--- src/rtl/wb_nor_arbiter.sv ---
// Two-master pipelined Wishbone arbiter sharing the NOR flash controller slave (m0 = QSPI bridge, m1 = control/debug).
// Define WB_ARB_TIMEOUT_EN to add a watchdog that aborts a grant whose slave stops responding.
module wb_nor_arbiter #(
    parameter int MAX_OUTST      = 15,
    parameter int TIMEOUT_CYCLES = 1024
) (
    input  logic        clk_i,
    input  logic        rst_ni,
    input  logic [31:0] m0_adr_i,
    input  logic [15:0] m0_dat_i,
    input  logic        m0_we_i,
    input  logic        m0_stb_i,
    input  logic        m0_cyc_i,
    output logic [15:0] m0_dat_o,
    output logic        m0_ack_o,
    output logic        m0_err_o,
    output logic        m0_stall_o,
    input  logic [31:0] m1_adr_i,
    input  logic [15:0] m1_dat_i,
    input  logic        m1_we_i,
    input  logic        m1_stb_i,
    input  logic        m1_cyc_i,
    output logic [15:0] m1_dat_o,
    output logic        m1_ack_o,
    output logic        m1_err_o,
    output logic        m1_stall_o,
    output logic [31:0] s_adr_o,
    output logic [15:0] s_dat_o,
    output logic        s_we_o,
    output logic        s_stb_o,
    output logic        s_cyc_o,
    input  logic [15:0] s_dat_i,
    input  logic        s_ack_i,
    input  logic        s_err_i,
    input  logic        s_stall_i,
    output logic [1:0]  grant_o
);

    localparam int CW = $clog2(MAX_OUTST + 1);
    localparam logic [CW-1:0] OUTST_FULL = CW'(MAX_OUTST);

    typedef enum logic [1:0] {IDLE, G0, G1} state_e;

    state_e        state_q, state_d;
    logic          last_q, last_d;
    logic [CW-1:0] outst_q, outst_d;
    logic          sel1, granted, curCyc, curStb, othCyc;
    logic          full, busy, respIn, respValid, accept, timeout;

    assign sel1      = (state_q == G1);
    assign granted   = (state_q != IDLE);
    assign curCyc    = sel1 ? m1_cyc_i : m0_cyc_i;
    assign curStb    = sel1 ? m1_stb_i : m0_stb_i;
    assign othCyc    = sel1 ? m0_cyc_i : m1_cyc_i;
    assign full      = (outst_q == OUTST_FULL);
    assign busy      = (outst_q != '0);
    assign respIn    = s_ack_i | s_err_i;
    // A response with nothing outstanding is a stray: it is neither counted nor routed.
    assign respValid = respIn & busy;
    assign accept    = s_stb_o & ~s_stall_i;

    assign m0_dat_o = s_dat_i;
    assign m1_dat_o = s_dat_i;

`ifdef WB_ARB_TIMEOUT_EN
    localparam int WW = (TIMEOUT_CYCLES > 1) ? $clog2(TIMEOUT_CYCLES) : 1;
    localparam logic [WW-1:0] WDOG_LAST = WW'(TIMEOUT_CYCLES - 1);

    logic [WW-1:0] wdog_q, wdog_d;

    assign timeout = busy & ~respIn & (wdog_q == WDOG_LAST);

    always_comb begin
        wdog_d = '0;
        if (busy && !respIn && !timeout) begin
            wdog_d = wdog_q + 1'b1;
        end
    end

    always_ff @(posedge clk_i) begin
        if (!rst_ni) begin
            wdog_q <= '0;
        end else begin
            wdog_q <= wdog_d;
        end
    end
`else
    // Watchdog compiled out; the limit is referenced but has no effect.
    assign timeout = 1'b0 & (TIMEOUT_CYCLES > 0);
`endif

    // While the owner has dropped cyc with requests still in flight, the cycle is held open and acks are discarded.
    always_comb begin
        s_adr_o    = '0;
        s_dat_o    = '0;
        s_we_o     = 1'b0;
        s_cyc_o    = 1'b0;
        s_stb_o    = 1'b0;
        grant_o    = 2'b00;
        m0_ack_o   = 1'b0;
        m0_err_o   = 1'b0;
        m0_stall_o = 1'b1;
        m1_ack_o   = 1'b0;
        m1_err_o   = 1'b0;
        m1_stall_o = 1'b1;
        if (granted) begin
            s_adr_o = sel1 ? m1_adr_i : m0_adr_i;
            s_dat_o = sel1 ? m1_dat_i : m0_dat_i;
            s_we_o  = sel1 ? m1_we_i  : m0_we_i;
            s_cyc_o = (curCyc | busy) & ~timeout;
            s_stb_o = curStb & curCyc & ~full & ~timeout;
            if (sel1) begin
                grant_o    = 2'b10;
                m1_ack_o   = s_ack_i & curCyc & busy;
                m1_err_o   = (s_err_i & curCyc & busy) | timeout;
                m1_stall_o = s_stall_i | full;
            end else begin
                grant_o    = 2'b01;
                m0_ack_o   = s_ack_i & curCyc & busy;
                m0_err_o   = (s_err_i & curCyc & busy) | timeout;
                m0_stall_o = s_stall_i | full;
            end
        end
    end

    always_comb begin
        state_d = state_q;
        last_d  = last_q;
        outst_d = outst_q;
        if (timeout) begin
            outst_d = '0;
        end else if (accept && !respValid) begin
            outst_d = outst_q + 1'b1;
        end else if (respValid && !accept) begin
            outst_d = outst_q - 1'b1;
        end
        case (state_q)
            IDLE: begin
                if (m0_cyc_i && m1_cyc_i) begin
                    state_d = last_q ? G0 : G1;
                end else if (m0_cyc_i) begin
                    state_d = G0;
                end else if (m1_cyc_i) begin
                    state_d = G1;
                end
            end
            G0, G1: begin
                if (!curCyc && !busy) begin
                    last_d  = sel1;
                    state_d = othCyc ? (sel1 ? G0 : G1) : IDLE;
                end
            end
            default: state_d = IDLE;
        endcase
    end

    always_ff @(posedge clk_i) begin
        if (!rst_ni) begin
            state_q <= IDLE;
            last_q  <= 1'b1;
            outst_q <= '0;
        end else begin
            state_q <= state_d;
            last_q  <= last_d;
            outst_q <= outst_d;
        end
    end

endmodule

--- config.mk ---
export PLATFORM = ihp-sg13g2
export DESIGN_NAME = wb_nor_arbiter
export DESIGN_NICKNAME = d
export VERILOG_FILES = /design/src/rtl/wb_nor_arbiter.sv
export SDC_FILE = /design/constraint.sdc
export NUM_CORES = 1
export LEC_CHECK = 0
export ABC_AREA = 0
export ABC_CLOCK_PERIOD_IN_PS = 2750
export CAP_MARGIN = 40
export CORE_AREA = 25 25 88 91
export CTS_CLUSTER_SIZE = 7
export DETAILED_ROUTE_END_ITERATION = 10
export DIE_AREA = 0 0 113 116
export DONT_BUFFER_PORTS = 1
export PLACE_DENSITY = 0.8
export SYNTH_ARGS = -nofsm -noshare
export SYNTH_HDL_FRONTEND = slang
export SYNTH_SLANG_ARGS = --single-unit
--- constraint.sdc ---
create_clock -name clk_i -period 2.75 [get_ports clk_i]
set_input_delay 0.55 -clock clk_i [delete_from_list [all_inputs] [get_ports clk_i]]
set_output_delay 0.55 -clock clk_i [all_outputs]
set_load 0.005 [all_outputs]
[Word level (Yosys, flattened, before mapping)]
Cells that the tools add are included.
Widths: inputs -> output; s select.
Storage, ports and cells
  input port bits: 123
  output and inout bits: 91
  flip-flop bits (word level): 7
Cells by class
  bitwise operators: 13
  equality and inequality tests: 5
  add/subtract/negate cells: 2
  reductions and logical operators: 15
  mux-type cells: 35
Operators by type and width (count)
  $mux 32: 2
  $mux 16: 2
  $mux 1: 19
  $mux 2: 9
  $and 1x1->1: 8
  $mux 4: 2
  $add 4x1->4 const B: 1
  $eq 4x4->1 const B: 1
  $logic_and 1x1->1: 4
  $logic_not 1->1: 4
  $ne 4x4->1 const B: 1
  $pmux 2 s2: 1
  $reduce_and 2->1: 2
  $reduce_bool 2->1: 2
  $reduce_bool 4->1: 1
  $sub 4x1->4 const B: 1
  $or 1x1->1: 3
  $eq 2x1->1 const B: 1
  $eq 2x2->1 const B: 1
  $logic_not 2->1: 1
  $ne 2x2->1 const B: 1
  $not 1->1: 2
  $reduce_or 2->1: 1

[Logic depth before layout (Yosys ltp)]
Gate-level depths: netlist of run 1.
  word-level depth: 10
  depth in mapped cells: 6
  mapped depth without buffers: 5

[Worst setup path before layout of run 1]
OpenSTA, ideal clock, no wires.
  kind: input to output
  start point: input m1_stb_i
  end point: output s_stb_o
  path slack: 1283 ps
  arrival time: 917 ps
  data required time: 2200 ps
  stages on the path: 3
  path through: nand3_1 > o21ai_1 > and2_1
On the way
  word-level cells in the longest chain between the ends: 4
Ends and longest elaborated chain
  from (decl): line 21  | input logic m1_stb_i,
  $mux 1: line 53  | assign curStb = sel1 ? m1_stb_i : m0_stb_i;
  $and 1x1->1 (2 in a row): line 111  | s_stb_o = curStb & curCyc & ~full & ~timeout;
  $mux 1: line 106  | if (granted) begin
  to (decl): line 30  | output logic s_stb_o,
Every way passes these cells.

[Worst setup path after layout of run 1]
  start point: register state_q[0]
  end point: output s_dat_o[4]
On the way
  word-level cells in the longest chain between the ends: 3
  elaborated cells between the ends (all ways): 4
  classes of those cells: eq/ne: 1; mux: 2; reduce/logical: 1
Ends and longest elaborated chain
  from (decl): line 44  | state_e state_q, state_d;
  from (signal assigned): line 163  | state_q <= state_d;
  $eq 2x2->1: line 50  | assign sel1 = (state_q == G1);
  $mux 16: line 108  | s_dat_o = sel1 ? m1_dat_i : m0_dat_i;
  $mux 16 *: line 106
  to (decl): line 28  | output logic [15:0] s_dat_o,
Mark *: on every way between the ends. The rest lies on a longest branch, timed or not.

==> results of run 1 <==
==> area by class of cell <==
| class | instances | share of cell area [%] |
|---|---|---|
| clock inverter | 1 | 0.275 |
| sequential | 7 | 17.4 |
| clock buffer | 3 | 1.38 |
| tie | 7 | 2.57 |
| inverter | 53 | 14.6 |
| timing repair buffer | 18 | 6.61 |
| multi-input combinational | 107 | 57.2 |
==> kinds of logic after synthesis <==
| group | after synthesis | synth area share (%) |
|---|---|---|
| AO/OA/AOI/OAI | 63 | 31.8 |
| buffers and inverters | 100 | 29.9 |
| flip-flops | 7 | 16.3 |
| multiplexers | 4 | 3.44 |
| other | 1 | 0.344 |
| AND/OR/NAND/NOR | 40 | 18.3 |
==> per-stage QoR <==
step / worst slack, ns / hold slack, ns
2_1_floorplan: 1.28 / 0.290
3_3_place_gp: 1.02 / 0.312
3_5_place_dp: 0.971 / 0.308
4_1_cts: 0.789 / 0.323
5_1_grt: 0.644 / 0.353
6_report: 0.794 / 0.319
==> final timing paths <==
path | end | slack, ns
worst min register to register | last_q | 0.32
worst max register to register | outst_q[1] | 1.61
worst min-delay path | last_q | 0.32
worst max-delay path | s_dat_o[4] | 0.79
==> worst max-delay path, cell delays in order (launching register included) <==
cell and delay, ns:
dfrbpq_1 0.22, buf_1 0.16, buf_1 0.17, buf_1 0.17
buf_1 0.17, buf_1 0.19, a22oi_1 0.10, inv_1 0.07
==> cells in the final DEF, fill, tap and decap left out, types with 4 or more instances in the layout <==
cell | Yosys | final
a21oi_1 | 6 | 6
a22oi_1 | 50 | 50
and4_1 | 4 | 4
buf_1 | 47 | 18
dfrbpq_1 | 7 | 7
inv_1 | 53 | 54
mux2_1 | 4 | 4
nand2_1 | 5 | 5
nor2_1 | 7 | 7
nor2b_1 | 6 | 6
o21ai_1 | 5 | 5
tiehi | 1 | 7
==> state kept, by name (all words and copies together), names as in the netlist <==
signal	count
last_q	1
outst_q	4
state_q	2
==> power by group through the flow <==
stage | sequential, uW | combinational [uW] | clock (uW)
after floorplan | 167 | 180 | 0
after global placement | 170 | 218 | 0
after detailed placement | 170 | 222 | 0
after CTS | 168 | 223 | 48.5
after global routing | 170 | 252 | 52.6
final | 168 | 221 | 46.4
==> per-layer routing <==
metal	vias up	track usage, %	wire, um
Metal1	653	-	-
Metal2	644	19.2	3980
Metal3	49	13.6	4170
Metal4	0	0.0352	208
Metal5	-	0	0
==> summary.txt, run 1 <==
Status
  – Status: finished, final reports clean

Floorplan
  – Core footprint: 0.00401 mm2
  – Die Span X: 113 um
  – Die footprint: 0.0131 mm2
  – I/O Pins: 214
  – # rows: 17
  – Die Y: 116 um
  – # Taps: 0
  – Initial core utilization: 52.6%

Timing
  – Setup violators final: 0
  – Max-slew violation count: 0
  – Pins over their fanout limit: 0
  – Final period util: 71.1%
  – Setup_tns: 0 ns
  – Fmax achieved: 511 MHz
  – Worst Skew: 0.00126 ns
  – Rel. slew slack: 89.4%
  – Final Hold Fails: 0
  – Min Tclk post-route: 1.96 ns
  – RSZ-0062 raised after global routing: no
  – Slew @ Worst Pin: 0.265 ns

Synth
  – Seq cells post-synth: 7
  – Top-area cell type share of the netlist area: 25.7%
  – Synth area leader: a22oi_1
  – Post-synth cell types: 25
  – Syn Area/Cell: 9.81 um2
  – Cell count after synthesis: 215
  – Top_reg_cell synth: dfrbpq_1
  – Most common library cells after synthesis: 53 x inv_1, 50 x a22oi_1, 47 x buf_1
  – Post-synthesis sequential area ratio: 16.3%
  – Most common cell in the netlist: inv_1
  – Synth top area cells: a22oi_1 26%, dfrbpq_1 16%, buf_1 16%, inv_1 14%, mux2_1 3.4%
  – Syn. warnings: 1
  – Mapped cell area: 0.00211 mm2

Clocking
  – Post_cts resized: 0
  – Clock root buffer: buf_2
  – Hold_buf cts: 0
  – # Post-CTS Setup Buffers: 0
  – Total CTS buffers: 3
  – CTS H-tree lvls: 1
  – Reg clk slew, reported paths: 0.05 ns
  – CTS tree: built
  – CTS max path bufs: 2
  – Clock Latency Late Sink: 0.15 ns
  – Clock sink count: 7

Global route
  – Global-route usage over all layers: 8.09%
  – Vias in the first global route: 1,259
  – Initial antenna violation count: 0
  – First-pass GRT wire length: 11,300 um
  – Total grt overflow: 0
  – Largest net degree at the start of global routing: 9

Placed design
  – Port-buffer cells: 0
  – Placed cell area: 0.00194 mm2
  – Placed cell count: 192
  – GPL Wtd Cong: 0.682
  – Final HPWL DP: 7710 um

Critical path
  – Largest fanout on the critical path: 8
  – Crit path kind: reg2out
  – Worst Setup Start Kind: flop
  – Capturing element type of the critical path: output pin
  – Worst path required time: 2.20 ns
  – Reg2Reg Depth: 6
  – R2R Path Start: state_q[0]
  – Worst Setup SP: state_q[0]
  – Crit path DAT: 1.41 ns

Layout
  – Area of the multi-input gates: 0.00113 mm2
  – Fill cells: 252
  – Fin nets: 320
  – Register area: 343 um2
  – Ant. Diodes: 0
  – Design Area, Final: 0.00198 mm2
  – Post-route non-filler standard cell count: 196
  – Final core utilization: 49.3%
  – Synth-to-layout area growth: -6.36%
  – Layout cell share with drive strength beyond 1: 2.55%

Pwr
  – Int Power: 259 uW
  – Sw power: 178 uW
  – Total power: 436 uW
  – Reg power frac: 38.6%
  – Lkg Pwr: 0.131 uW
  – Peak VDD IR: 1060 uV
  – Clock power frac: 10.6%
  – Pwr/cell area: 221 mW/mm2
  – Fraction of power spent switching nets: 40.7%
  – Combinational power share: 50.7%

Drt
  – Final ANT Viol Nets: 0
  – Routed vias: 1,346
  – Vias per std cell: 6.87
  – DRC: 0
  – Per-cell routed wire length: 42.6 um
  – DRT Wirelength: 8350 um
  – DR iter-0 viols: 136
  – DRT Pass-1 Iters: 4

Hold path
  – Hold depth: 2
  – Hold crit path type: reg2reg
  – Min-delay src: last_q

Run
  – Max-cap viol count: 0
No activity file was read; power rests on OpenSTA's default activity.
==> run 2: changes to the inputs <==
Settings changed: ABC_AREA 0 to 1, ABC_CLOCK_PERIOD_IN_PS 2750 to 1800, CORE_AREA 25 25 88 91 to 25 25 89 92, DIE_AREA 0 0 113 116 to 0 0 114 117, PLACE_DENSITY 0.8 to 0.89.
Clock period 2.75 ns to 1.8 ns, I/O delays scaled along.
==> run 2 against run 1 <==
Setup slack got worse by 0.60 ns. First-iteration DRC count decreased by 7.4%. Die area increased by 1.8%. Non-clock buffer count decreased by 2. Worst hold slack got worse by 0.050 ns. Design area increased by 19%. Count of clock-buffer cells in the layout unchanged. Clock skew increased by 0.0090 ns. Critical path type unchanged. Largest power group unchanged.
==> summary.txt, run 2 <==
Status
  – Status: finished, final reports clean

Drt
  – DRT Wirelength: 8810 um (+5.4%)
  – Metal2 Wirelength: 4480 um (+13%)
  – Metal4 WL post-DR: 267 um (+28%)
  – DRC: 0 (unchanged)
  – Per-cell routed wire length: 33.5 um (-21%)
  – Vias per std cell: 5.91 (-14%)
  – Routed vias: 1,555 (+16%)
  – DRT Pass-1 Iters: 4 (unchanged)
  – DR iter-0 viols: 126 (-7.4%)
  – Final ANT Viol Nets: 0 (unchanged)
  – DR WL Metal3: 4060 um (-2.6%)

Global route
  – Vias in the first global route: 1,438 (+14%)
  – Total grt overflow: 0 (unchanged)
  – Largest net degree at the start of global routing: 9 (unchanged)
  – First-pass GRT wire length: 11,900 um (+5.4%)
  – Global-route usage over all layers: 8.49% (+0.40 points)
  – Initial antenna violation count: 0 (unchanged)

Floorplan
  – I/O Pins: 214 (unchanged)
  – Die footprint: 0.0133 mm2 (+1.8%)
  – # Taps: 0 (unchanged)
  – Core footprint: 0.00407 mm2 (+1.5%)
  – Die Y: 117 um (+0.86%)
  – Die Span X: 114 um (+0.88%)
  – # rows: 17 (unchanged)
  – Initial core utilization: 61.8% (+9.1 points)

Layout
  – Final core utilization: 57.5% (+8.3 points)
  – Post-route non-filler standard cell count: 263 (+34%)
  – Largest Register: outst_q
  – Fin nets: 387 (+21%)
  – Regs by FF count: outst_q x4, state_q x2, last_q x1
  – Commonest non-fill, non-tap cell in the layout: nand2_1
  – Layout cell share with drive strength beyond 1: 6.46% (+3.9 points)
  – Largest register FFs: 4 (unchanged)
  – Ant. Diodes: 0 (unchanged)
  – Commonest cells after routing, fill and taps aside: 63 x nand2_1, 60 x inv_1, 57 x o21ai_1, 16 x buf_1, 11 x nand3_1
  – Synth-to-layout area growth: -6.85%
  – Fill cells: 236 (-6.3%)

Timing
  – Setup_tns: 0 ns (unchanged)
  – Fmax achieved: 623 MHz
  – Hold Worst Slack: 0.269 ns (-0.0503 ns)
  – Slew @ Worst Pin: 0.280 ns (+0.0156 ns)
  – Worst Skew: 0.0103 ns (+0.00901 ns)
  – Setup violators final: 0 (unchanged)
  – Rel. slew slack: 88.8% (-0.62 points)
  – Min Tclk post-route: 1.61 ns
  – Final Hold Fails: 0 (unchanged)
  – Pins over their fanout limit: 0 (unchanged)
  – Final period util: 89.2%
  – Max-slew violation count: 0 (unchanged)
  – RSZ-0062 raised after global routing: no

Clocking
  – Reg clk slew, reported paths: 0.05 ns (about the same)
  – Total CTS buffers: 3 (unchanged)
  – Hold_buf cts: 0 (unchanged)
  – CTS tree: built
  – CTS max path bufs: 2 (unchanged)
  – Clock sink count: 7 (unchanged)
  – Clock Latency Late Sink: 0.16 ns (about the same)
  – Clock root buffer: buf_2
  – # Post-CTS Setup Buffers: 0 (unchanged)
  – CTS H-tree lvls: 1 (unchanged)

Critical path
  – Worst path required time: 1.44 ns (-0.76 ns)
  – Capturing element type of the critical path: output pin
  – Crit path kind: reg2out
  – Crit path DAT: 1.25 ns (-0.16 ns)
  – Largest fanout on the critical path: 8 (unchanged)
  – Worst Setup Start Kind: flop
  – Reg2Reg Depth: 10 (+4)

Synth
  – Seq cells post-synth: 7 (unchanged)
  – Cell count after synthesis: 283 (+32%)
  – Mapped cell area: 0.00251 mm2 (+19%)
  – Syn Area/Cell: 8.89 um2 (-9.5%)
  – Most common cell in the netlist: nand2_1
  – Top_reg_cell synth: dfrbpq_1
  – Top-area cell type share of the netlist area: 20.6% (-5.2 points)
  – Syn. warnings: 1 (unchanged)
  – Most common library cells after synthesis: 63 x nand2_1, 59 x inv_1, 57 x o21ai_1
  – Synth top area cells: o21ai_1 21%, nand2_1 18%, dfrbpq_1 14%, inv_1 13%, buf_1 13%
  – Post-synth cell types: 22 (-12%)
  – Post-synthesis sequential area ratio: 13.6% (-2.6 points)
  – Synth area leader: o21ai_1

Run
  – Max-cap viol count: 0 (unchanged)

Pwr
  – Pwr/cell area: 508 mW/mm2 (+130%)
  – Lkg Pwr: 0.117 uW (-11%)
  – Peak VDD IR: 4430 uV (+320%)

Hold path
  – Hold depth: 1 (-1)
  – Hold crit path type: in2reg

Placed design
  – GPL Wtd Cong: 0.717 (+5.2%)
  – Port-buffer cells: 0 (unchanged)
  – Final HPWL DP: 8170 um (+6.0%)
  – Placed cell count: 259 (+35%)
-- run 2: where the power goes --
group / internal (uW) / total (uW) / switching, uW
clock: 34.6 / 72.5 / 37.8
combinational: 236 / 779 / 542
sequential: 293 / 338 / 45.2
-- run 2: layout make-up --
| cell class | instances | area, um2 | share of cell area [%] |
|---|---|---|---|
| clock buffers | 3 | 27.2 | 1.16 |
| flip-flops and latches | 7 | 345 | 14.7 |
| tie cells | 7 | 50.8 | 2.17 |
| repair buffers | 16 | 116 | 4.96 |
| inverters | 60 | 339 | 14.5 |
| multi-input cells | 169 | 1460 | 62.3 |
| clock inverters | 1 | 5.44 | 0.232 |
-- run 2: worst paths after layout --
| path | to | slack (ns) | start |
|---|---|---|---|
| worst max register to register | outst_q[3] | 0.44 | state_q[0] |
| worst min register to register | outst_q[0] | 0.32 | outst_q[0] |
| worst max-delay path | s_adr_o[25] | 0.19 | state_q[0] |
| worst min-delay path | last_q | 0.27 | rst_ni |
-- run 2: cells by family (layout without fill, tap and decap cells) --
group	Yosys count	in the layout	share of synthesized area (%)
buffers and inverters	106	80	28.1
XOR/XNOR	3	3	1.73
AO/OA/AOI/OAI	64	64	23.3
AND/OR/NAND/NOR	102	102	33.0
flip-flops	7	7	13.6
other	1	7	0.289
-- run 2: routing by layer --
| metal | global-route usage, % | share of wire [%] |
|---|---|---|
| Metal2 | 21.3 | 51 |
| Metal3 | 13.3 | 46 |
| Metal4 | 0.0696 | 3.0 |
| Metal5 | 0 | 0 |
-- run 2: timing repair --
action                     CTS  global route
resized for setup            0             1
setup endpoints to repair    0            21
hold endpoints to repair     0             0
-- run 2: critical path: stages, from the launching register on --
cell	delay [ns]
dfrbpq_2	0.27
buf_1	0.18
buf_1	0.18
buf_1	0.14
buf_1	0.16
nand2_1	0.08
o21ai_1	0.07
-- run 2: through the flow --
stage	total power [uW]	cell area (um2)	setup WS [ns]
4_1_cts	1190	2340	0.0872
3_5_place_dp	1120	2310	0.275
6_report	1190	2340	0.195
5_1_grt	1300	2340	0.0549
3_3_place_gp	1090	2310	0.334
2_1_floorplan	961	2560	0.524
==> run 3: changes to the inputs <==
Settings changed: SETUP_SLACK_MARGIN from default to 0.3.
==> run 3 against run 2 <==
First-iteration DRC count grew 3.2%. Wire length is 0.65% higher. Core utilization is 1.2 points higher. Critical path depth is the same. Non-clock buffer count is the same. Global-route usage about the same.
==> summary.txt, run 3 (synthesis results as in run 2) <==
Drt
  – Metal2 Wirelength: 4480 um (about the same)
  – Metal4 WL post-DR: 314 um (+18%)
  – DRT Wirelength: 8860 um (+0.65%)
  – DRT Pass-1 Iters: 4 (unchanged)
  – Per-cell routed wire length: 33.7 um (+0.65%)
  – Vias per std cell: 5.92 (+0.13%)
  – DR WL Metal3: 4060 um (+0.22%)
  – Final ANT Viol Nets: 0 (unchanged)
  – DRC: 0 (unchanged)
  – Max layer used: Metal4
  – DR iter-0 viols: 130 (+3.2%)
  – Routed vias: 1,557 (+0.13%)

Timing
  – Fmax achieved: 706 MHz (+13%)
  – Setup_tns: 0 ns (unchanged)
  – Min Tclk post-route: 1.42 ns (-0.190 ns)
  – Worst Skew: 0.00958 ns (-0.000682 ns)
  – Pins over their fanout limit: 0 (unchanged)
  – Rel. slew slack: 89.2% (+0.34 points)
  – Final Hold Fails: 0 (unchanged)
  – RSZ-0062 raised after global routing: no
  – Final period util: 78.6% (-11 points)
  – Setup violators final: 0 (unchanged)
  – Max-slew violation count: 0 (unchanged)
  – Slew @ Worst Pin: 0.272 ns (-0.00842 ns)

Pwr
  – Fraction of power spent switching nets: 51.0% (-1.5 points)
  – Int Power: 600 uW (+6.5%)
  – Sw power: 626 uW (+0.14%)
  – Combinational power share: 66.4% (+0.9 points)
  – Lkg Pwr: 0.116 uW (-0.89%)
  – Reg power frac: 27.7% (-0.7 points)
  – Pwr/cell area: 513 mW/mm2 (+1.1%)
  – Clock power frac: 5.9% (-0.2 points)
  – Peak VDD IR: 4150 uV (-6.2%)

Layout
  – Largest Register: outst_q
  – Final core utilization: 58.7% (+1.2 points)
  – Fill cells: 232 (-1.7%)
  – Commonest cells after routing, fill and taps aside: 63 x nand2_1, 60 x inv_1, 57 x o21ai_1, 12 x buf_2, 11 x nand3_1
  – Commonest non-fill, non-tap cell in the layout: nand2_1
  – Synth-to-layout area growth: -4.98%
  – Regs by FF count: outst_q x4, state_q x2, last_q x1
  – Layout cell share with drive strength beyond 1: 11.0% (+4.6 points)
  – Design Area, Final: 0.00239 mm2 (+2.0%)
  – Fin nets: 387 (unchanged)
  – Largest register FFs: 4 (unchanged)
  – Ant. Diodes: 0 (unchanged)

Placed design
  – GPL Wtd Cong: 0.717 (unchanged)
  – Final HPWL DP: 8170 um (unchanged)
  – Port-buffer cells: 0 (unchanged)
  – Placed cell area: 0.00231 mm2 (unchanged)

Clocking
  – Hold_buf cts: 0 (unchanged)
  – Clock sink count: 7 (unchanged)
  – CTS tree: built
  – Reg clk slew, reported paths: 0.05 ns (about the same)
  – # Post-CTS Setup Buffers: 0 (unchanged)
  – Total CTS buffers: 3 (unchanged)
  – Clock Latency Late Sink: 0.16 ns (about the same)
  – Clock root buffer: buf_2
  – CTS H-tree lvls: 1 (unchanged)
  – CTS max path bufs: 2 (unchanged)

Global route
  – Total grt overflow: 0 (unchanged)
  – Vias in the first global route: 1,444 (+0.42%)
  – Initial antenna violation count: 0 (unchanged)
  – First-pass GRT wire length: 11,900 um (+0.30%)
  – Global-route usage over all layers: 8.51% (+0.023 points)
  – Largest net degree at the start of global routing: 9 (unchanged)

Floorplan
  – Die footprint: 0.0133 mm2 (unchanged)
  – Core footprint: 0.00407 mm2 (unchanged)
  – # rows: 17 (unchanged)
  – I/O Pins: 214 (unchanged)
  – Die Y: 117 um (unchanged)
  – # Taps: 0 (unchanged)
  – Die Span X: 114 um (unchanged)
  – Initial core utilization: 61.8% (unchanged)

Critical path
  – Worst reg2reg path endpoint: outst_q[3]
  – Worst Setup Start Kind: flop
  – R2R Setup Slk: 0.43 ns (about the same)
  – Reg2Reg Depth: 10 (unchanged)
  – Crit path kind: reg2out
  – Capturing element type of the critical path: output pin
  – Largest fanout on the critical path: 8 (unchanged)
  – R2R Path Start: state_q[0]
  – Worst path required time: 1.44 ns (about the same)
  – Crit path DAT: 1.06 ns (-0.19 ns)

Run
  – Max-cap viol count: 0 (unchanged)

Hold path
  – Min-delay src: rst_ni
  – Hold crit path type: in2reg
  – Hold depth: 1 (unchanged)
  – Hold Path Sink: last_q

Status
  – Status: finished, final reports clean
==> run 3: changes by cell type in the layout (fill, tap and decap cells not counted) <==
cell | before | now
buf_8 | 0 | 1
buf_2 | 3 | 12
buf_4 | 0 | 2
buf_1 | 16 | 4
==> run 3: how the worst max path moves through the flow <==
| stage | startpoint | endpoint | slack, ns | cells past startpoint |
|---|---|---|---|---|
| final | state_q[0] | s_dat_o[4] | 0.38 | 6 |
| after global routing | state_q[0] | s_dat_o[4] | 0.30 | 6 |
| after CTS | state_q[0] | s_dat_o[4] | 0.30 | 6 |
| after detailed placement | state_q[0] | s_adr_o[25] | 0.27 | 6 |
| after global placement | state_q[0] | s_adr_o[25] | 0.33 | 6 |
| after floorplan | m1_cyc_i | outst_q[3] | 0.52 | 9 |
==> run 3: repair_timing <==
action / in CTS / in global routing
pin swaps: 0 / 1
endpoints found under the setup margin: 39 / 38
gates resized for setup: 8 / 9
==> run 3: power groups by stage <==
stage / logic [uW] / registers [uW] / clock network [uW]
floorplan: 641 / 320 / 0
global placement: 756 / 338 / 0
finish: 814 / 340 / 72.2
CTS: 795 / 338 / 74.0
detailed placement: 782 / 339 / 0
global route: 918 / 347 / 79.2
==> run 3: layout make-up <==
type | count | area [um2] | share of cell area [%]
Timing Repair Buffer | 16 | 163 | 6.83
Clock inverter | 1 | 5.44 | 0.228
Clock buffer | 3 | 27.2 | 1.14
Inverter | 60 | 339 | 14.2
Tie cell | 7 | 50.8 | 2.13
Sequential cell | 7 | 345 | 14.4
Multi-Input combinational cell | 169 | 1460 | 61.0
==> run 3: routing by layer <==
layer | up-vias | track usage (%)
Metal1 | 785 | -
Metal2 | 715 | 21.3
Metal3 | 57 | 13.4
Metal4 | 0 | 0.0696
Metal5 | - | 0
==> run 3: critical path, cell delays in order, from the launching register on <==
cell and delay, ns:
dfrbpq_2 0.26, inv_8 0.04, nand2_2 0.08, buf_2 0.12, buf_2 0.11, buf_2 0.12
o21ai_1 0.16
==> run 3: metrics by stage <==
step                hold WS, ns  total power [uW]  std cells  setup WS, ns
floorplan                 0.274               961        289         0.524
global placement          0.295              1090        259         0.334
detailed placement        0.308              1120        259         0.275
CTS                       0.269              1210        263         0.304
global route              0.276              1340        263         0.302
finish                    0.270              1230        263         0.384
